`src/rtl/fp16_mac_top.sv`:
```
// FP16 multiply-accumulate: input regs -> product reg -> accumulator reg.
// Subnormals are read as zero and tiny results flush to zero; rounding is round-to-nearest-even.
module fp16_mac_top #(
  parameter int bw = 16
) (
  input  logic          CLK,
  input  logic          RESETn,
  input  logic [bw:1]   A,
  input  logic [bw:1]   B,
  output logic [bw:1]   out
);

  generate
    if (bw != 16) begin : g_bad_width
      $error("fp16_mac_top supports only bw = 16");
    end
  endgenerate

  function automatic logic [15:0] fp16_mul(input logic [15:0] x, input logic [15:0] y);
    logic               s;
    logic [4:0]         ex, ey;
    logic [9:0]         fx, fy;
    logic               nan_x, nan_y, inf_x, inf_y, zero_x, zero_y;
    logic [21:0]        prod;
    logic [9:0]         frac;
    logic               g, st, up;
    logic signed [7:0]  e, e_f;
    logic [17:0]        er;
    logic [15:0]        r;
    s      = x[15] ^ y[15];
    ex     = x[14:10];
    ey     = y[14:10];
    fx     = x[9:0];
    fy     = y[9:0];
    nan_x  = (&ex) & (|fx);
    nan_y  = (&ey) & (|fy);
    inf_x  = (&ex) & ~(|fx);
    inf_y  = (&ey) & ~(|fy);
    zero_x = ~(|ex);
    zero_y = ~(|ey);
    if (nan_x | nan_y | ((inf_x | inf_y) & (zero_x | zero_y))) begin
      r = 16'h7E00;
    end else if (inf_x | inf_y) begin
      r = {s, 15'h7C00};
    end else if (zero_x | zero_y) begin
      r = {s, 15'h0000};
    end else begin
      prod = 22'({1'b1, fx}) * 22'({1'b1, fy});
      e    = $signed({3'b000, ex}) + $signed({3'b000, ey}) - 8'sd15;
      if (prod[21]) begin
        frac = prod[20:11];
        g    = prod[10];
        st   = |prod[9:0];
        e    = e + 8'sd1;
      end else begin
        frac = prod[19:10];
        g    = prod[9];
        st   = |prod[8:0];
      end
      up  = g & (st | frac[0]);
      // A carry out of the fraction lands in the exponent field, which is the renormalization.
      er  = {e, frac} + {17'b0, up};
      e_f = $signed(er[17:10]);
      if (e_f > 8'sd30) begin
        r = {s, 15'h7C00};
      end else if (e_f < 8'sd1) begin
        r = {s, 15'h0000};
      end else begin
        r = {s, er[14:10], er[9:0]};
      end
    end
    return r;
  endfunction

  function automatic logic [15:0] fp16_add(input logic [15:0] x, input logic [15:0] y);
    logic               sx, sy, sb, ss;
    logic [4:0]         ex, ey, eb, es, diff;
    logic [9:0]         fx, fy, fb, fs;
    logic               nan_x, nan_y, inf_x, inf_y, zero_x, zero_y, found;
    logic [3:0]         sh, lz;
    logic [13:0]        big_ext, small_ext, small_al, dif;
    logic [27:0]        wide;
    logic [14:0]        sum;
    logic [12:0]        norm;
    logic               up;
    logic signed [7:0]  e, e_f;
    logic [17:0]        er;
    logic [15:0]        r;
    sx     = x[15];
    sy     = y[15];
    ex     = x[14:10];
    ey     = y[14:10];
    fx     = x[9:0];
    fy     = y[9:0];
    nan_x  = (&ex) & (|fx);
    nan_y  = (&ey) & (|fy);
    inf_x  = (&ex) & ~(|fx);
    inf_y  = (&ey) & ~(|fy);
    zero_x = ~(|ex);
    zero_y = ~(|ey);
    if (nan_x | nan_y | (inf_x & inf_y & (sx != sy))) begin
      r = 16'h7E00;
    end else if (inf_x) begin
      r = {sx, 15'h7C00};
    end else if (inf_y) begin
      r = {sy, 15'h7C00};
    end else if (zero_x & zero_y) begin
      r = {sx & sy, 15'h0000};
    end else if (zero_x) begin
      r = y;
    end else if (zero_y) begin
      r = x;
    end else begin
      if ({ex, fx} >= {ey, fy}) begin
        sb = sx; eb = ex; fb = fx;
        ss = sy; es = ey; fs = fy;
      end else begin
        sb = sy; eb = ey; fb = fy;
        ss = sx; es = ex; fs = fx;
      end
      diff      = eb - es;
      sh        = (diff > 5'd13) ? 4'd13 : diff[3:0];
      big_ext   = {1'b1, fb, 3'b000};
      small_ext = {1'b1, fs, 3'b000};
      // Bits shifted past the low end fold into the sticky position.
      wide      = {small_ext, 14'b0} >> sh;
      small_al  = {wide[27:15], wide[14] | (|wide[13:0])};
      e         = $signed({3'b000, eb});
      norm      = '0;
      if (sb == ss) begin
        sum = {1'b0, big_ext} + {1'b0, small_al};
        if (sum[14]) begin
          norm = {sum[13:2], sum[1] | sum[0]};
          e    = e + 8'sd1;
        end else begin
          norm = sum[12:0];
        end
      end else begin
        dif   = big_ext - small_al;
        lz    = 4'd0;
        found = 1'b0;
        for (int i = 13; i >= 0; i--) begin
          if (!found) begin
            if (dif[i]) found = 1'b1;
            else        lz    = lz + 4'd1;
          end
        end
        norm = 13'(dif << lz);
        e    = e - $signed({4'b0000, lz});
      end
      up  = norm[2] & ((|norm[1:0]) | norm[3]);
      er  = {e, norm[12:3]} + {17'b0, up};
      e_f = $signed(er[17:10]);
      if ((sb != ss) && (dif == 14'd0)) begin
        r = 16'h0000;
      end else if (e_f > 8'sd30) begin
        r = {sb, 15'h7C00};
      end else if (e_f < 8'sd1) begin
        r = {sb, 15'h0000};
      end else begin
        r = {sb, er[14:10], er[9:0]};
      end
    end
    return r;
  endfunction

  logic [15:0] a_q, a_d, b_q, b_d, p_q, p_d, acc_q, acc_d;

  always_comb begin
    a_d   = A;
    b_d   = B;
    p_d   = fp16_mul(a_q, b_q);
    acc_d = fp16_add(acc_q, p_q);
  end

  always_ff @(posedge CLK or negedge RESETn) begin
    if (!RESETn) begin
      a_q   <= '0;
      b_q   <= '0;
      p_q   <= '0;
      acc_q <= '0;
    end else begin
      a_q   <= a_d;
      b_q   <= b_d;
      p_q   <= p_d;
      acc_q <= acc_d;
    end
  end

  assign out = acc_q;

endmodule

```
`config.mk`:
```
export PLATFORM = asap7
export DESIGN_NAME = fp16_mac_top
export DESIGN_NICKNAME = d
export VERILOG_FILES = /design/src/rtl/fp16_mac_top.sv
export SDC_FILE = /design/constraint.sdc
export NUM_CORES = 1
export LEC_CHECK = 0
export ABC_CLOCK_PERIOD_IN_PS = 1170
export BUFFER_PORTS_ARGS = -buffer_cell BUFx2_ASAP7_75t_R
export CELL_PAD_IN_SITES_DETAIL_PLACEMENT = 1
export CELL_PAD_IN_SITES_GLOBAL_PLACEMENT = 2
export CORE_ASPECT_RATIO = 0.6
export CORE_MARGIN = 0.5
export CORE_UTILIZATION = 35
export CORNER = BC
export CTS_CLUSTER_SIZE = 24
export DETAILED_ROUTE_END_ITERATION = 12
export PLACE_DENSITY_LB_ADDON = 0.1
export SLEW_MARGIN = 0
export SYNTH_ARGS = -nofsm -noshare
export SYNTH_HDL_FRONTEND = slang
export SYNTH_SLANG_ARGS = --single-unit
export TNS_END_PERCENT = 1
```
`constraint.sdc`:
```
# times in ps, capacitances in fF
create_clock -name CLK -period 1170 [get_ports CLK]
set_input_delay 234 -clock CLK [delete_from_list [all_inputs] [get_ports CLK]]
set_output_delay 234 -clock CLK [all_outputs]
set_load 1 [all_outputs]
```
`asap7_excerpts/config.mk`:
```
# Some lines of asap7/config.mk
# A value set with ?= is a default, which the design's own settings replace.
export DONT_USE_CELLS          = *x1p*_ASAP7* *xp*_ASAP7*
export DONT_USE_CELLS          += SDF* ICG*
export IO_PLACER_H             ?= M4
export IO_PLACER_V             ?= M5
export PLACE_DENSITY ?= 0.60
export MIN_ROUTING_LAYER       ?= M2
export MIN_CLK_ROUTING_LAYER   ?= M4
export MAX_ROUTING_LAYER       ?= M7
```
`asap7_excerpts/tech.lef`:
```
# Some lines of asap7/lef/asap7_tech_1x_201209.lef
LAYER M1
  TYPE ROUTING ;
  DIRECTION VERTICAL ;
  PITCH 0.036 ;
  WIDTH 0.018 ;
END M1
LAYER M2
  TYPE ROUTING ;
  DIRECTION HORIZONTAL ;
  WIDTH 0.018 ;
  PITCH 0.045 0.036 ;
END M2
LAYER M3
  TYPE ROUTING ;
  DIRECTION VERTICAL ;
  PITCH 0.036 ;
  WIDTH 0.018 ;
END M3
LAYER M4
  TYPE ROUTING ;
  DIRECTION HORIZONTAL ;
  PITCH 0.048 ;
  WIDTH 0.024 ;
END M4
LAYER M5
  TYPE ROUTING ;
  DIRECTION VERTICAL ;
  PITCH 0.048 ;
  WIDTH 0.024 ;
END M5
LAYER M6
  TYPE ROUTING ;
  DIRECTION HORIZONTAL ;
  PITCH 0.064 ;
  WIDTH 0.032 ;
END M6
LAYER M7
  TYPE ROUTING ;
  DIRECTION VERTICAL ;
  PITCH 0.064 ;
  WIDTH 0.032 ;
  TYPE ROUTING ;
  DIRECTION VERTICAL ;
END M7
# Some lines of asap7/lef/asap7sc7p5t_28_R_1x_220121a.lef
SITE asap7sc7p5t
  CLASS CORE ;
  SIZE 0.054 BY 0.270 ;
END asap7sc7p5t
```
`asap7_excerpts/setRC.tcl`:
```
# Some lines of asap7/setRC.tcl
# kohm/um and fF/um, for estimates until the routed wires are extracted.
set_layer_rc -layer M2 -resistance 4.62311E-02 -capacitance 1.84542E-01
set_layer_rc -layer M3 -resistance 3.63251E-02 -capacitance 1.53955E-01
set_layer_rc -layer M4 -resistance 2.03083E-02 -capacitance 1.89434E-01
set_layer_rc -layer M5 -resistance 1.93005E-02 -capacitance 1.71593E-01
set_layer_rc -layer M6 -resistance 1.18619E-02 -capacitance 1.76146E-01
set_layer_rc -layer M7 -resistance 1.25311E-02 -capacitance 1.47030E-01
set_wire_rc -signal -resistance 3.23151E-02 -capacitance 1.73323E-01
set_wire_rc -clock -resistance 5.13971E-02 -capacitance 1.44549E-01
```
`asap7_excerpts/cells.lib`:
```
/* Excerpt of the cell library that the flow read, with its values unchanged. It holds, for a
   selection of cell families, the type with the most total area after synthesis of the first run.
   It also covers part of the worst setup path after layout of the first run. Delay tables are given
   for some arcs of that path, cut to the rows and columns near its slews and loads. Of an arc's
   conditions, only those that set its delay on the path are kept. The other tables are samples, cut
   to their first index points. Units and nominal conditions, the same in each file, are given once.
   Other cells, attributes and tables are omitted. */
/* asap7/lib/NLDM/asap7sc7p5t_AO_RVT_FF_nldm_211120.lib.gz */
library (asap7sc7p5t_AO_RVT_FF_nldm_211120) {
  delay_model : table_lookup;
  capacitive_load_unit (1,ff);
  leakage_power_unit : "1pW";
  time_unit : "1ps";
  voltage_unit : "1V";
  nom_temperature : 0;
  nom_voltage : 0.77;
  operating_conditions (PVT_0P77V_0C) {
    process : 1;
    temperature : 0;
    voltage : 0.77;
  }
  lu_table_template (delay_template_7x7_x1) {
    variable_1 : input_net_transition;
    variable_2 : total_output_net_capacitance;
  }
  cell (AOI21x1_ASAP7_75t_R) {
    area : 0.11664;
    pin (Y) {
      direction : output;
      function : "(!A1 * !B) + (!A2 * !B)";
      timing () {
        related_pin : "A1";
        timing_sense : negative_unate;
        timing_type : combinational;
        cell_fall (delay_template_7x7_x1) {
          index_1 ("20, 40");
          index_2 ("0.72, 1.44, 2.88");
          values ( \
            "9.59539, 11.6772, 15.1407", \
            "11.9973, 14.7353, 19.315" \
          );
        }
      }
    }
    pin (A1) {
      direction : input;
      capacitance : 1.23979;
    }
    pin (A2) {
      direction : input;
      capacitance : 1.08977;
    }
    pin (B) {
      direction : input;
      capacitance : 1.24162;
    }
  }
}
/* asap7/lib/NLDM/asap7sc7p5t_INVBUF_RVT_FF_nldm_220122.lib.gz */
library (asap7sc7p5t_INVBUF_RVT_FF_nldm_211120) {
  lu_table_template (delay_template_7x7_x1) {
    variable_1 : input_net_transition;
    variable_2 : total_output_net_capacitance;
  }
  cell (BUFx3_ASAP7_75t_R) {
    area : 0.08748;
    pin (Y) {
      direction : output;
      function : "A";
      timing () {
        related_pin : "A";
        timing_sense : positive_unate;
        timing_type : combinational;
        cell_rise (delay_template_7x7_x1) {
          index_1 ("10, 20, 40");
          index_2 ("11.52, 23.04, 46.08");
          values ( \
            "22.9715, 33.2555, 53.6453", \
            "25.6585, 35.9459, 56.3511", \
            "29.4169, 39.6587, 60.0748" \
          );
        }
      }
    }
    pin (A) {
      direction : input;
      capacitance : 0.693513;
    }
  }
  cell (INVx1_ASAP7_75t_R) {
    area : 0.04374;
    pin (Y) {
      direction : output;
      function : "!A";
      timing () {
        related_pin : "A";
        timing_sense : negative_unate;
        timing_type : combinational;
        cell_fall (delay_template_7x7_x1) {
          index_1 ("20, 40, 80");
          index_2 ("0.72, 1.44, 2.88");
          values ( \
            "7.4414, 10.1602, 14.3589", \
            "9.35102, 13.0167, 18.6943", \
            "11.6061, 16.525, 24.021" \
          );
        }
      }
    }
    pin (A) {
      direction : input;
      capacitance : 0.683716;
    }
  }
}
/* asap7/lib/NLDM/asap7sc7p5t_SIMPLE_RVT_FF_nldm_211120.lib.gz */
library (asap7sc7p5t_SIMPLE_RVT_FF_nldm_250407) {
  lu_table_template (delay_template_7x7) {
    variable_1 : input_net_transition;
    variable_2 : total_output_net_capacitance;
  }
  cell (FAx1_ASAP7_75t_R) {
    area : 0.20412;
    cell_leakage_power : 145.43;
    leakage_power () {
      value : 145.43;
    }
    pin (CON) {
      direction : output;
      function : "(!A * !B) + (!A * !CI) + (!B * !CI)";
      timing () {
        related_pin : "B";
        timing_sense : negative_unate;
        timing_type : combinational;
        when : "(!A * CI)";
        cell_rise (delay_template_7x7) {
          index_1 ("20, 40, 80");
          index_2 ("0.72, 1.44, 2.88");
          values ( \
            "19.2649, 23.1567, 30.7468", \
            "24.4961, 29.095, 36.9912", \
            "31.6941, 37.6216, 47.7828" \
          );
        }
      }
    }
    pin (SN) {
      direction : output;
      function : "(A * B * !CI) + (A * !B * CI) + (!A * B * CI) + (!A * !B * !CI)";
    }
    pin (A) {
      direction : input;
      capacitance : 2.04328;
    }
    pin (B) {
      direction : input;
      capacitance : 2.24198;
    }
    pin (CI) {
      direction : input;
      capacitance : 1.65129;
    }
  }
  cell (NAND2x1_ASAP7_75t_R) {
    area : 0.08748;
    pin (Y) {
      direction : output;
      function : "(!A) + (!B)";
      timing () {
        related_pin : "B";
        timing_sense : negative_unate;
        timing_type : combinational;
        cell_fall (delay_template_7x7) {
          index_1 ("20, 40");
          index_2 ("0.72, 1.44, 2.88, 5.76");
          values ( \
            "7.52647, 9.95867, 13.8238, 19.9753", \
            "9.01385, 12.2779, 17.3905, 25.3686" \
          );
        }
      }
    }
    pin (A) {
      direction : input;
      capacitance : 1.07898;
    }
    pin (B) {
      direction : input;
      capacitance : 1.08055;
    }
  }
  cell (OR2x2_ASAP7_75t_R) {
    area : 0.08748;
    pin (Y) {
      direction : output;
      function : "(A) + (B)";
      timing () {
        related_pin : "B";
        timing_sense : positive_unate;
        timing_type : combinational;
        cell_fall (delay_template_7x7) {
          index_1 ("20, 40");
          index_2 ("1.44, 2.88");
          values ( \
            "20.7449, 23.1828", \
            "25.3558, 27.8826" \
          );
        }
      }
    }
    pin (A) {
      direction : input;
      capacitance : 0.574119;
    }
    pin (B) {
      direction : input;
      capacitance : 0.572042;
    }
  }
  cell (XNOR2x2_ASAP7_75t_R) {
    area : 0.16038;
    cell_leakage_power : 154.365;
    leakage_power () {
      value : 154.365;
    }
    pin (Y) {
      direction : output;
      function : "(A * B) + (!A * !B)";
    }
    pin (A) {
      direction : input;
      capacitance : 1.08224;
    }
    pin (B) {
      direction : input;
      capacitance : 1.01434;
    }
  }
}
/* asap7/lib/NLDM/asap7sc7p5t_SEQ_RVT_FF_nldm_220123.lib */
library (asap7sc7p5t_SEQ_RVT_FF_nldm_220123) {
  power_lut_template (passive_power_template_7x1) {
    variable_1 : input_transition_time;
  }
  cell (DFFASRHQNx1_ASAP7_75t_R) {
    area : 0.37908;
    leakage_power () {
      value : 190.671;
    }
    pin (QN) {
      direction : output;
      function : "IQN";
    }
    pin (CLK) {
      direction : input;
      capacitance : 0.503152;
      internal_power () {
        when : "(!D * !RESETN * !SETN * !QN)";
        rise_power (passive_power_template_7x1) {
          index_1 ("5, 10");
          values ( \
            "0.3345, 0.32966" \
          );
        }
      }
    }
    pin (D) {
      direction : input;
      capacitance : 0.623429;
    }
    pin (RESETN) {
      direction : input;
      capacitance : 0.802909;
    }
    pin (SETN) {
      direction : input;
      capacitance : 1.16446;
    }
    ff (IQN,IQNN) {
      clear : "!SETN";
      clocked_on : "CLK";
      next_state : "!D";
      preset : "!RESETN";
    }
  }
}
```
# Word level (Yosys, flattened, before mapping)
# Index checks and enable logic that the tools add are counted.
[classes]
mul = 1
n_addsub = 23
muxes = 337
reduce_logical = 19
order_cmp = 6
shift = 2
bitwise = 34
eq_ne = 6
[ops]
columns = ["operator", "n"]
rows = [
  ["$mux W4", 125],
  ["$mux W10", 18],
  ["$mux W1", 139],
  ["$mux W16", 8],
  ["$mux W13", 8],
  ["$mux W14", 7],
  ["$mux W15", 6],
  ["$mux W8", 11],
  ["$mux W5", 14],
  ["$add A4 B1 Y4 const B", 13],
  ["$reduce_or A10 Y1", 5],
  ["$add A18 B1 Y18", 2],
  ["$shr A28 B4 Y28", 1],
  ["$mul A11 B11 Y22", 1],
  ["$reduce_and A5 Y1", 4],
  ["$reduce_or A5 Y1", 4],
  ["$gt A8 B6 Y1 const B", 2],
  ["$lt A8 B2 Y1 const B", 2],
  ["$add A14 B14 Y15", 1],
  ["$and A1 B1 Y1", 15],
  ["$ge A15 B15 Y1", 1],
  ["$logic_not A14 Y1", 1],
  ["$reduce_or A14 Y1", 1],
  ["$shl A14 B4 Y13", 1],
  ["21 further kinds", 38],
]
[totals]
output_inout_bits = 16
ff_bits = 64
inputBits = 34
wordCells = 433

# Depth between registers and ports, before layout
# Gate-level depths: netlist of the first run.
[depth]
depth_word = 175
mapped_depth = 46
ltp_nobuf = 44

# Worst setup path after synthesis of the first run
# OpenSTA, ideal clock, no wires.
[synth_timing]
path_type = "register to register"
from = "register a_q[0]"
to = "register p_q[2]"
required_time_ps = 1155.1
slack_ps = 151.0
path_stages_with_launch = 45
arrival_time_ps = 1004.1
n_path_buf = 2
synth_period_minus_slack_ps = 1019.0
setup_time_ps = 14.9
cell_sequence = "DFFASRHQNx1 -> BUFx2 -> NOR2x1 -> FAx1 -> NOR2x1 -> FAx1 -> XOR2x2 -> FAx1 -> FAx1 -> INVx1 -> MAJx2 -> MAJx2 -> INVx1 -> FAx1 -> MAJx2 -> MAJx2 -> INVx1 -> FAx1 -> (+9 left out) -> NAND2x1 -> AND2x2 -> OA211x2 -> AND4x1 -> NAND2x1 -> OR3x1 -> NOR2x1 -> AOI21x1 -> NOR2x1 -> NAND2x1 -> OR2x2 -> XNOR2x2 -> NAND2x1 -> OA21x2 -> BUFx2 -> OA21x2 -> AND5x1 -> OA211x2"
[synth_via]
elab_chain_len = 15
word_cells_on_any_way = 37
cone_classes = "add/sub: 1; mul: 1; order compare: 2; mux: 21; bitwise: 9; reduce/logical: 3"
[synth_rtl]
columns = ["element", "line_no", "text"]
rows = [
  ["start, declared", "167", "logic [15:0] a_q, a_d, b_q, b_d, p_q, p_d, acc_q, acc_d;"],
  ["start signal, assigned", "178", "a_q <= '0;"],
  ["start signal, assigned", "183", "a_q <= a_d;"],
  ["$mul A11 B11 Y22", "48", "prod = 22'({1'b1, fx}) * 22'({1'b1, fy});"],
  ["$reduce_or A10 Y1 or $reduce_or A9 Y1 (tied branches)", "53, 58", ""],
  ["$mux W1", "50", "if (prod[21]) begin"],
  ["$mux W1", "45", "end else if (zero_x | zero_y) begin"],
  ["$mux W1", "43", "end else if (inf_x | inf_y) begin"],
  ["$mux W1", "41", "if (nan_x | nan_y | ((inf_x | inf_y) & (zero_x | zero_y))) begin"],
  ["$or A1 B1 Y1", "60", "up = g & (st | frac[0]);"],
  ["$and A1 B1 Y1", "60", ""],
  ["$add A18 B1 Y18", "62", "er = {e, frac} + {17'b0, up};"],
  ["$lt A8 B2 Y1", "66", "end else if (e_f < 8'sd1) begin"],
  ["$mux W15", "66", ""],
  ["$mux W15", "64", "if (e_f > 8'sd30) begin"],
  ["$mux W15", "45", ""],
  ["$mux W15", "43", ""],
  ["$mux W16 *", "41", ""],
  ["named net p_d[2]", "167", ""],
  ["end signal, assigned", "185", "p_q <= p_d;"],
  ["end, declared", "167", ""],
]
# The timed path passes the listed nets; every way through them passes the cells marked *. The select of a mux whose other input is x is not followed.
# A chain may end at the register's enable or synchronous reset.

# Final worst setup path of the first run
[layout_timing]
from = "register b_q[3]"
to = "register p_q[2]"
[layout_via]
elab_chain_len = 15
word_cells_on_any_way = 37
cone_classes = "add/sub: 1; mul: 1; order compare: 2; mux: 21; bitwise: 9; reduce/logical: 3"
[layout_rtl]
columns = ["element", "line_no", "text"]
rows = [
  ["start, declared", "167", ""],
  ["start signal, assigned", "179", "b_q <= '0;"],
  ["start signal, assigned", "184", "b_q <= b_d;"],
  ["$mul A11 B11 Y22", "48", ""],
  ["$reduce_or A10 Y1 or $reduce_or A9 Y1 (tied branches)", "53, 58", ""],
  ["$mux W1", "50", ""],
  ["$mux W1", "45", ""],
  ["$mux W1", "43", ""],
  ["$mux W1", "41", ""],
  ["$or A1 B1 Y1", "60", ""],
  ["$and A1 B1 Y1", "60", ""],
  ["$add A18 B1 Y18", "62", ""],
  ["$lt A8 B2 Y1", "66", ""],
  ["$mux W15", "66", ""],
  ["$mux W15", "64", ""],
  ["$mux W15", "45", ""],
  ["$mux W15", "43", ""],
  ["$mux W16 *", "41", ""],
  ["named net p_d[2]", "167", ""],
]
# Marked as above.

# Use of the excerpt's cells after synthesis of the first run
[synth_cell_usage]
columns = ["lib_cell", "n", "total_area_um2"]
rows = [
  ["DFFASRHQNx1", 64, 24.261],
  ["FAx1", 91, 18.575],
  ["XNOR2x2", 90, 14.434],
  ["NAND2x1", 85, 7.436],
  ["INVx1", 167, 7.305],
  ["OR2x2", 66, 5.774],
  ["AOI21x1", 35, 4.082],
  ["BUFx3", 5, 0.437],
  ["types not in the excerpt (40)", 941, 102.964],
  ["total", 1544, 185.268],
]

# Slew, load and delay along the final worst setup path of the first run
# Loads are pin plus wire capacitance. Wire resistance can move a delay away from a plain table lookup.
[layout_path_start]
path_type = "register to register"
launch_clk_at_ps = 42.4
[layout_arcs]
columns = ["lib_cell", "pins", "edges", "wire_delay_in_ps", "input_transition_ps", "fanout", "load_fF", "cell_delay_ps"]
rows = [
  ["DFFASRHQNx1", "CLK to QN", "rise to rise", 0.0, 12.7, 1, 0.73, 39.2],
  ["BUFx3", "A to Y", "rise to rise", 0.1, 13.2, 13, 14.72, 25.7],
  ["NOR2x1", "A to Y", "rise to fall", 0.5, 34.5, 1, 2.12, 18.0],
  ["FAx1", "A to SN", "fall to fall", 0.1, 20.5, 2, 2.29, 50.1],
  ["NOR2x1", "A to Y", "fall to rise", 0.3, 49.3, 1, 2.35, 18.8],
  ["FAx1", "B to SN", "rise to fall", 0.2, 23.3, 2, 2.19, 49.7],
  ["XOR2x2", "A to Y", "fall to fall", 0.1, 47.6, 1, 1.73, 30.8],
  ["FAx1", "CI to CON", "fall to rise", 0.2, 10.4, 2, 3.47, 29.5],
  ["FAx1", "CON to SN", "rise to fall", 0.0, 55.2, 1, 2.36, 24.2],
  ["FAx1", "B to CON", "fall to rise", 0.2, 50.4, 1, 0.73, 26.4],
  ["INVx1", "A to Y", "rise to fall", 0.0, 32.9, 2, 2.47, 15.6],
  ["MAJx2", "A to Y", "fall to fall", 0.1, 20.0, 1, 1.25, 22.9],
  ["(+21 left out)", "n/a", "n/a", "n/a", "n/a", "n/a", "n/a", "n/a"],
  ["OR3x1", "C to Y", "fall to fall", 0.3, 21.5, 3, 3.09, 29.7],
  ["NOR2x1", "B to Y", "fall to rise", 0.4, 20.7, 4, 4.42, 20.4],
  ["AOI21x1", "A1 to Y", "rise to fall", 0.5, 31.4, 2, 2.22, 15.6],
  ["NOR2x1", "B to Y", "fall to rise", 0.2, 19.6, 2, 2.23, 14.1],
  ["NAND2x1", "B to Y", "rise to fall", 0.2, 25.2, 2, 1.69, 11.2],
  ["OR2x2", "B to Y", "fall to fall", 0.1, 20.2, 3, 2.48, 22.5],
  ["XNOR2x2", "B to Y", "fall to fall", 0.1, 12.4, 1, 1.15, 19.6],
  ["NAND2x1", "B to Y", "fall to rise", 0.1, 7.8, 1, 0.69, 7.0],
  ["OA21x2", "B to Y", "rise to rise", 0.1, 16.4, 6, 6.90, 26.5],
  ["OA21x2", "B to Y", "rise to rise", 0.8, 26.1, 2, 1.79, 20.4],
  ["AND5x1", "D to Y", "rise to rise", 0.1, 10.0, 10, 7.59, 47.8],
  ["OA211x2", "C to Y", "rise to rise", 2.2, 54.6, 1, 0.78, 24.1],
]
[layout_capture]
arrival_time_ps = 1109.2
required_time_ps = 1198.1
slack_ps = 88.9

==> flow_metrics.env, run 1 <==
export IMPL_numPortBuffers=49
export IMPL_synth_area_um2=185.3
export IMPL_synth_fa_ha_area_share_pct=12.15
export IMPL_syn_avg_cell_area_um2=0.1200
export IMPL_cts_tree="built"
export IMPL_cts_hold_buf=0
export IMPL_track_usage_pct=11.11
export IMPL_synth_xor_area_share_pct=11.54
export IMPL_fill_cells=3184
export IMPL_synthToLayoutAreaGrowth_pct=4.486
export IMPL_dp_hpwl_um=4465
export IMPL_cts_setup_buffers=0
export IMPL_coreArea_um2=520.3
export IMPL_fmax_mhz=924.9
export IMPL_first_pass_iters=4
export IMPL_nets=1728
export IMPL_htreeDepth=3
export IMPL_yosys_register_bits=64
export IMPL_cp_common_cell="FAx1"
export IMPL_io_pin_count=50
export IMPL_grt_max_degree=44
export IMPL_tightestPinTransition_ps=148.5
export IMPL_synthArstFlopShare_pct=100.0
export IMPL_post_route_period_util_pct=92.41
export IMPL_r2r_cells=43
export IMPL_diodes=0
export IMPL_final_setup_viol_count=0
export IMPL_yosysWarnings=1
export IMPL_slew_violations=0
export IMPL_syn_inst=1544
export IMPL_fin_skew_ps=3.083
export IMPL_dieWidth_um=30.70
export IMPL_post_cts_resized=0
export IMPL_routabilityCongestion=0.5922
export IMPL_rsz0062_at_grt="no"
export IMPL_grt_first_pass_wirelength_um=7913
export IMPL_min_path_cells=1
export IMPL_crit_type="reg2reg"
export IMPL_totalWireLength_um=5341
export IMPL_dieArea_um2=577.8
export IMPL_hold_path_end="out[12]"
export IMPL_crit_required_ps=1198
export IMPL_num_rows=65
export IMPL_yosysSeqAreaShare_pct=13.10
export IMPL_clock_root_buffer="BUFx8"
export IMPL_cts_sinks=64
export IMPL_grt_pass1_vias=13114
export IMPL_relSlewSlack_pct=53.60
export IMPL_hold_start="out[12]"
export IMPL_grt_overflow=0
export IMPL_insertion_delay_ps=43
export IMPL_drt_iter0_markers=406
export IMPL_layout_min_cycle_time_ps=1081
export IMPL_start_util_pct=35.61
export IMPL_synth_comb_area_leader="compound AO/OA/AOI/OAI gates"
export IMPL_wire_per_inst_um=3.016
export IMPL_regToRegSetupSlack_ps=89
export IMPL_vias_per_cell=8.385
export IMPL_synthSimpleGateAreaFrac_pct=26.58
export IMPL_ys_flop_type="DFFASRHQNx1"
export IMPL_critPathMaxFanout=15
export IMPL_worstSetupEndpointType="register"
export IMPL_vias=14849
export IMPL_holdWs_ps=58.26
export IMPL_cp_slowest_cell="FAx1"
export IMPL_route_detailed_drc=0
export IMPL_startpoint_type="register"
export IMPL_clk_pin_slew_ps=13
export IMPL_status="completed"
export IMPL_hp_class="reg2reg"
export IMPL_yosysUniqueCellTypes=48
export IMPL_synth_compound_area_share_pct=28.81
export IMPL_cp_data_arrival_time_ps=1109
export IMPL_slowest_delay_ps=54
export IMPL_die_y_um=18.82
export IMPL_setup_tns_ps=0
export IMPL_cts_buffers=9
export IMPL_timing_rr_end="p_q[2]"
export IMPL_hold_viol_final=0
export IMPL_antenna_left=0
export IMPL_maxCapViolations=0
export IMPL_drive_gt1_share_pct=34.27
export IMPL_clock_path_buffers=2
export IMPL_timing_rr_start="b_q[3]"
## critical path, delay by kind of cell (launching register included)
kind,cells,cell delay [ps]
fa+ha+maj,12,372
simple gates,14,330
compound gates,10,188
buf+inv,5,74
xor+xnor,2,50
flops,1,39
## worst max-delay path by stage
stage / startpoint / to / slack, ps / depth (start not counted)
floorplan: a_q[0] / p_q[2] / 151 / 44
detailed placement: b_q[3] / p_q[1] / 91 / 43
finish: b_q[3] / p_q[2] / 89 / 43
global placement: b_q[3] / p_q[1] / 105 / 43
global route: b_q[3] / p_q[3] / 39 / 43
CTS: b_q[3] / p_q[2] / 85 / 43
## metal layers
metal / up-vias / global-route usage (%) / routed length (µm)
M1: 5248 / - / -
M2: 8691 / 33.93 / 2770
M3: 865 / 15.67 / 1903
M4: 45 / 4.915 / 634
M5: 0 / 0.8813 / 32
M6: 0 / 0 / 0
M7: - / 0 / 0
## cell families (layout without fill, tap and decap cells)
logic type                 count (synthesis)  in the layout
other                                      1             64
adders and majority gates                121            121
buffers and inverters                    257            258
AOI/OAI and AO/OA                        430            430
and+or+nand+nor                          538            538
xor gates and xnor gates                 133            133
DFF                                       64             64
## registers in the layout (all words and copies together) (netlist names)
name,cells
out,16
p_q,16
b_q,16
a_q,16
## cells in the final DEF, fill, tap and decap left out, types with 7 or more instances in the layout
cell / count
AND2x2: 69
AND3x1: 66
AND4x1: 31
AND5x1: 10
AO211x2: 21
AO21x1: 109
AO221x1: 26
AO22x1: 17
AO31x2: 7
AO32x1: 15
AOI211x1: 16
AOI21x1: 35
AOI221x1: 12
AOI22x1: 16
BUFx2: 49
BUFx3: 19
BUFx8: 9
DFFASRHQNx1: 64
FAx1: 91
INVx1: 167
INVx2: 7
MAJx2: 30
NAND2x1: 85
NOR2x1: 123
OA211x2: 52
OA21x2: 70
OAI21x1: 15
OR2x2: 66
OR3x1: 42
OR4x1: 24
OR5x1: 10
TIEHIx1: 64
XNOR2x2: 90
XOR2x2: 40
## cells in the mapped netlist, types with 4 or more instances
| cell | count | area (µm²) |
|---|---|---|
| NAND2x1 | 85 | 7.436 |
| AOI211x1 | 16 | 2.799 |
| BUFx2 | 68 | 4.957 |
| OA21x2 | 70 | 7.144 |
| AOI22x1 | 16 | 2.333 |
| AND3x1 | 66 | 5.774 |
| AND5x1 | 10 | 1.166 |
| OR4x1 | 24 | 2.449 |
| INVx2 | 7 | 0.4082 |
| AOI221x1 | 12 | 2.449 |
| BUFx4f | 4 | 0.4666 |
| AND2x2 | 69 | 6.036 |
| AO32x1 | 15 | 1.750 |
| OR5x1 | 10 | 1.166 |
| AOI21x1 | 35 | 4.082 |
| DFFASRHQNx1 | 64 | 24.26 |
| NAND3x1 | 4 | 0.6415 |
| OAI21x1 | 15 | 1.750 |
| AND4x1 | 31 | 3.164 |
| AO221x1 | 26 | 3.791 |
| OR3x1 | 42 | 3.674 |
| NOR2x1 | 123 | 10.76 |
| AO211x2 | 21 | 4.899 |
| AO31x2 | 7 | 1.633 |
| AO21x1 | 109 | 9.535 |
| BUFx6f | 6 | 0.8748 |
| AO22x1 | 17 | 2.231 |
| OA211x2 | 52 | 6.065 |
| INVx1 | 167 | 7.305 |
| OR2x2 | 66 | 5.774 |
| AO21x2 | 4 | 0.4082 |
| OAI22x1 | 6 | 0.8748 |
| BUFx3 | 5 | 0.4374 |
| NOR3x1 | 6 | 0.9623 |
| XOR2x2 | 40 | 6.415 |
| OA31x2 | 4 | 0.8748 |
| FAx1 | 91 | 18.57 |
| XNOR2x2 | 90 | 14.43 |
| MAJx2 | 30 | 3.937 |
## area by class of cell
type	count	area, µm²	area share, %
flip-flops and latches	64	24.26	12.53
inverters	174	7.713	3.984
clock buffers	10	1.808	0.9339
well taps	163	4.753	2.455
clock inverters	6	0.4957	0.2561
multi-input cells	1222	146.5	75.69
tie cells	64	2.799	1.446
repair buffers	68	5.234	2.704
## per-stage QoR
step | setup WS, ps | util (%) | std cells | area, µm²
floorplan | 151.0 | - | 1607 | 188.0
global placement | 104.6 | 36.76 | 1755 | 191.3
detailed placement | 91.47 | 36.76 | 1755 | 191.3
CTS | 85.01 | 37.21 | 1771 | 193.6
global route | 38.51 | 37.21 | 1771 | 193.6
finish | 88.85 | 37.21 | 1771 | 193.6
Power of run 1 is left out: the tool's default activity adds up to more than one toggle a clock period on the data nets, which glitch-free logic cannot reach.
==> run 2, diff against run 1 <==
ABC_AREA = 1   (was not set)
==> run 2 against run 1 <==
Against the previous run: critical path depth is 15 higher; clock skew is 0.39 ps higher; via count is 4.4% higher; global-route usage is 0.27 points lower; hold slack worse by 0.19 ps; non-clock buffer count is 12 higher; critical path type unchanged.
==> flow_metrics.env, run 2 <==
export IMPL_synth_area_leaders="DFFASRHQNx1 (12%), NOR2x1 (9.9%), FAx1 (9.0%)"
export IMPL_routabilityCongestion=0.5835
export IMPL_antenna_left=0
export IMPL_cp_slowest_cell="FAx1"
export IMPL_yosysSeqAreaShare_pct=11.77
export IMPL_coreArea_um2=582.5
export IMPL_num_rows=69
export IMPL_totalWireLength_um=5649
export IMPL_final_cell_mix="INVx1 (312), NOR2x1 (232), NAND2x1 (194), OAI21x1 (158), AOI21x1 (142)"
export IMPL_vias=15506
export IMPL_synth_area_um2=206.2
export IMPL_relSlewSlack_pct=17.17
export IMPL_syn_inst=1848
export IMPL_clock_root_buffer="BUFx8"
export IMPL_yosysWarnings=1
export IMPL_start_util_pct=35.40
export IMPL_track_usage_pct=10.84
export IMPL_vias_per_cell=7.373
export IMPL_holdWs_ps=58.06
export IMPL_yosys_register_bits=64
export IMPL_synthArstFlopShare_pct=100.0
export IMPL_dp_hpwl_um=4825
export IMPL_post_route_period_util_pct=95.08
export IMPL_cts_buffers=9
export IMPL_crit_required_ps=1198
export IMPL_synth_common_cells="INVx1 (313), NOR2x1 (233), NAND2x1 (194)"
export IMPL_hp_class="reg2reg"
export IMPL_slowest_delay_ps=65
export IMPL_rsz0062_at_grt="no"
export IMPL_cp_data_arrival_time_ps=1141
export IMPL_grt_pass1_vias=14217
export IMPL_drive_gt1_share_pct=22.85
export IMPL_cts_hold_buf=0
export IMPL_wire_per_inst_um=2.686
export IMPL_clk_pin_slew_ps=15
export IMPL_dieArea_um2=640.3
export IMPL_grt_first_pass_wirelength_um=8495
export IMPL_nets=2051
export IMPL_cts_sinks=64
export IMPL_fmax_mhz=898.9
export IMPL_status="completed"
export IMPL_ys_flop_type="DFFASRHQNx1"
export IMPL_tightestPinTransition_ps=265.0
export IMPL_syn_avg_cell_area_um2=0.1116
export IMPL_yosysMostFrequentCell="INVx1"
export IMPL_layout_min_cycle_time_ps=1112
export IMPL_slew_violations=0
export IMPL_worstSetupEndpointType="register"
export IMPL_insertion_delay_ps=45
export IMPL_layout_commonest_cell="INVx1"
export IMPL_critPathMaxFanout=12
export IMPL_hold_viol_final=0
export IMPL_cp_common_cell="NOR2x1"
export IMPL_startpoint_type="register"
export IMPL_setup_tns_ps=0
export IMPL_route_detailed_drc=0
export IMPL_crit_type="reg2reg"
export IMPL_io_pin_count=50
export IMPL_diodes=0
export IMPL_final_setup_viol_count=0
export IMPL_synth_top_area_share_pct=11.77
export IMPL_fin_skew_ps=3.476
export IMPL_cts_tree="built"
export IMPL_maxCapViolations=0
export IMPL_first_pass_iters=4
export IMPL_synth_top_cell_by_area="DFFASRHQNx1"
export IMPL_grt_overflow=0
export IMPL_htreeDepth=3
export IMPL_clock_path_buffers=2
export IMPL_yosysUniqueCellTypes=48
export IMPL_numPortBuffers=49
export IMPL_dieWidth_um=32.34
export IMPL_drt_iter0_markers=211
export IMPL_synthToLayoutAreaGrowth_pct=4.448
export IMPL_grt_max_degree=65
export IMPL_die_y_um=19.80
-- run 2: cell types whose count changed after synthesis, moves of 36 or more --
| cell | before | now |
|---|---|---|
| AOI21x1 | 35 | 142 |
| INVx1 | 167 | 313 |
| NAND2x1 | 85 | 194 |
| NOR2x1 | 123 | 233 |
| OA211x2 | 52 | 3 |
| OAI21x1 | 15 | 158 |
| OR2x2 | 66 | 7 |
| OR3x1 | 42 | 6 |
| XNOR2x2 | 90 | 28 |
| XOR2x2 | 40 | 100 |
-- run 2: path summary, 6_finish.rpt --
path,start,depth (start not counted),slack [ps],end
setup / recovery,b_q[4],58,58,p_q[1]
hold / removal,out[15],1,58,out[15]
setup reg to reg,b_q[4],58,58,p_q[1]
hold reg to reg,out[15],1,58,out[15]
max in group asynchronous,RESETn,1,878,out[1]
min in group asynchronous,RESETn,1,236,b_q[10]
-- run 2: kinds of logic after synthesis --
kind of cell | after synthesis | share of synthesized area (%)
AND/OR/NAND/NOR | 701 | 33.81
AO/OA/AOI/OAI | 447 | 24.17
buffers and inverters | 407 | 10.66
XOR/XNOR | 130 | 10.13
adder cells (fa/ha/maj) | 98 | 9.453
flip-flops | 64 | 11.77
other | 1 | 0.02121
-- run 2: metrics by stage --
stage	cell area [µm²]	utilization (%)	worst slack, ps	std cells
3_3_place_gp	212.9	36.55	44.64	2085
2_1_floorplan	209.0	-	106.1	1911
4_1_cts	215.0	36.91	22.43	2100
5_1_grt	215.4	36.98	2.683	2103
3_5_place_dp	212.9	36.55	30.76	2085
6_report	215.4	36.98	57.57	2103
-- run 2: critical path, delay by kind of cell, from the launching register on --
kind | cells | cell delay (ps)
AND/OR/NAND/NOR | 23 | 317
AO/OA/AOI/OAI | 12 | 247
adder cells (fa/ha/maj) | 6 | 205
buffers and inverters | 14 | 193
XOR/XNOR | 3 | 74
flip-flops | 1 | 46
-- run 2: area by class of cell --
type                    count  area [µm²]
fillers                  3740       367.1
multi-input cells        1376       160.0
flip-flops and latches     64       24.26
inverters                 331       14.86
repair buffers             80       6.313
well taps                 173       5.045
tie cells                  64       2.799
clock buffers               9       1.575
clock inverters             6      0.5395
-- run 2: layer usage --
layer	global-route usage [%]	up-vias	wire length (µm)
M2	33.51	9063	3066
M1	-	5714	-
M3	15.79	667	2038
M5	0.6630	0	32
M4	3.620	62	511
M6	0	0	0
M7	0	-	0
-- run 2: repair_timing --
| item | 4_1_cts | 5_1_grt |
|---|---|---|
| setup buffers | 0 | 3 |
| hold endpoints to repair | 0 | 0 |
| endpoints found under the setup margin | 0 | 10 |
| gates resized for setup | 0 | 3 |
Power of run 2 is left out for the same reason.
==> run 3, diff against run 2 <==
PLACE_DENSITY_LB_ADDON = 0.05   (was 0.1)
==> run 3 against run 2 <==
Against the previous run: critical path depth is the same; first-iteration DRC count grew 23%; global-route usage rose by 0.18 points; register-to-register slack got worse by 5 ps; critical endpoint is now p_q[3].
==> flow_metrics.env, run 3 (same netlist as run 2, synthesis figures left out) <==
export IMPL_timing_rr_end="p_q[3]"
export IMPL_cts_buffers=9
export IMPL_insertion_delay_ps=45
export IMPL_hp_class="reg2reg"
export IMPL_vias=15594
export IMPL_final_util_pct=37.09
export IMPL_synthToLayoutAreaGrowth_pct=4.780
export IMPL_vias_per_cell=7.391
export IMPL_routabilityCongestion=0.5915
export IMPL_antenna_left=0
export IMPL_nets=2057
export IMPL_r2r_cells=58
export IMPL_diodes=0
export IMPL_die_y_um=19.80
export IMPL_slew_violations=0
export IMPL_startpoint_type="register"
export IMPL_wire_per_inst_um=2.739
export IMPL_maxCapViolations=0
export IMPL_drive_gt1_share_pct=23.13
export IMPL_layout_commonest_cell="INVx1"
export IMPL_relSlewSlack_pct=22.08
export IMPL_final_cell_mix="INVx1 (312), NOR2x1 (232), NAND2x1 (194), OAI21x1 (158), AOI21x1 (142)"
export IMPL_post_route_period_util_pct=95.51
export IMPL_layout_min_cycle_time_ps=1118
export IMPL_dp_hpwl_um=4922
export IMPL_crit_required_ps=1198
export IMPL_num_rows=69
export IMPL_grt_first_pass_wirelength_um=8546
export IMPL_clock_path_buffers=2
export IMPL_cts_sinks=64
export IMPL_setup_tns_ps=0
export IMPL_regToRegSetupSlack_ps=52
export IMPL_hold_start="out[15]"
export IMPL_timing_rr_start="b_q[3]"
export IMPL_fmax_mhz=894.8
export IMPL_clk_pin_slew_ps=14
export IMPL_cts_hold_buf=0
export IMPL_gr_usage_m2_pct=34.85
export IMPL_final_setup_viol_count=0
export IMPL_dieArea_um2=640.3
export IMPL_wl_m4_um=487
export IMPL_track_usage_pct=11.02
export IMPL_critPathMaxFanout=12
export IMPL_status="completed"
export IMPL_htreeDepth=3
export IMPL_numPortBuffers=49
export IMPL_grt_pass1_vias=14035
export IMPL_grt_util_m4_pct=3.440
export IMPL_fill_cells=3758
export IMPL_totalWireLength_um=5780
export IMPL_fin_skew_ps=4.684
export IMPL_worstSetupEndpointType="register"
export IMPL_start_util_pct=35.40
export IMPL_dr_wl_m3_um=2038
export IMPL_clock_root_buffer="BUFx8"
export IMPL_wl_m2_um=3220
export IMPL_use_m3_pct=15.53
export IMPL_rsz0062_at_grt="no"
export IMPL_critical_path_startpoint="b_q[3]"
export IMPL_busiest_layer="M2"
export IMPL_dieWidth_um=32.34
export IMPL_crit_type="reg2reg"
export IMPL_grt_overflow=0
export IMPL_route_detailed_drc=0
export IMPL_first_pass_iters=4
export IMPL_grt_max_degree=65
export IMPL_cp_slowest_cell="FAx1"
export IMPL_cts_tree="built"
export IMPL_drt_iter0_markers=260
export IMPL_tightestPinTransition_ps=249.4
export IMPL_cp_common_cell="NOR2x1"
export IMPL_cp_data_arrival_time_ps=1146
export IMPL_slowest_delay_ps=48
export IMPL_coreArea_um2=582.5
export IMPL_io_pin_count=50
export IMPL_endpoint="p_q[3]"
export IMPL_hold_viol_final=0
[run 3: cell count changes in the layout (fill, tap and decap cells not counted)]
cell,delta
BUFx2,+2
BUFx3,+6
BUFx4f,-1
BUFx6f,+1
BUFx8,+1
INVx4,-1
INVx5,-1
[run 3: cell type report]
cell class                 count  area, µm²  area share (%)
clock inverter                 4     0.3499          0.1620
inverter                     331      14.86           6.876
clock buffer                  12      1.895          0.8773
tap                          173      5.045           2.335
tie                           64      2.799           1.296
sequential                    64      24.26           11.23
multi-input combinational   1376      160.0           74.05
timing repair buffer          86      6.867           3.178
[run 3: worst min path at each step]
stage                    to  slack [ps]  cells past startpoint
finish              out[15]          58                      1
global route        out[15]          60                      1
CTS                 out[15]          58                      1
detailed placement  out[15]          58                      1
global placement    out[15]          59                      1
floorplan           out[15]          50                      2
[run 3: metal layers]
metal / share of wire (%) / up-vias
M1: - / 5727
M2: 56 / 9141
M3: 35 / 673
M4: 8.4 / 53
M5: 0.57 / 0
M6: 0 / 0
M7: 0 / -
[run 3: metrics by stage]
stage	cell area, µm²	std cells	worst slack (ps)	hold slack (ps)
2_1_floorplan	209.0	1911	106.1	50.16
3_3_place_gp	213.0	2086	43.37	59.09
3_5_place_dp	213.0	2086	30.41	57.73
4_1_cts	215.2	2102	20.14	58.07
5_1_grt	216.1	2110	0.5096	59.91
6_report	216.1	2110	52.48	58.14
[run 3: repair_timing]
item / in CTS / in global routing
setup buffers: 0 / 8
resized for setup: 0 / 2
endpoints found under the setup margin: 0 / 10
[run 3: critical path, delay by kind of cell, from the launching register on]
kind / cells / cell delay, ps
AO/OA/AOI/OAI: 12 / 236
XOR/XNOR: 6 / 149
adder cells (fa/ha/maj): 5 / 163
buffers and inverters: 13 / 190
flip-flops: 1 / 45
AND/OR/NAND/NOR: 22 / 301
Power of run 3 is left out for the same reason.
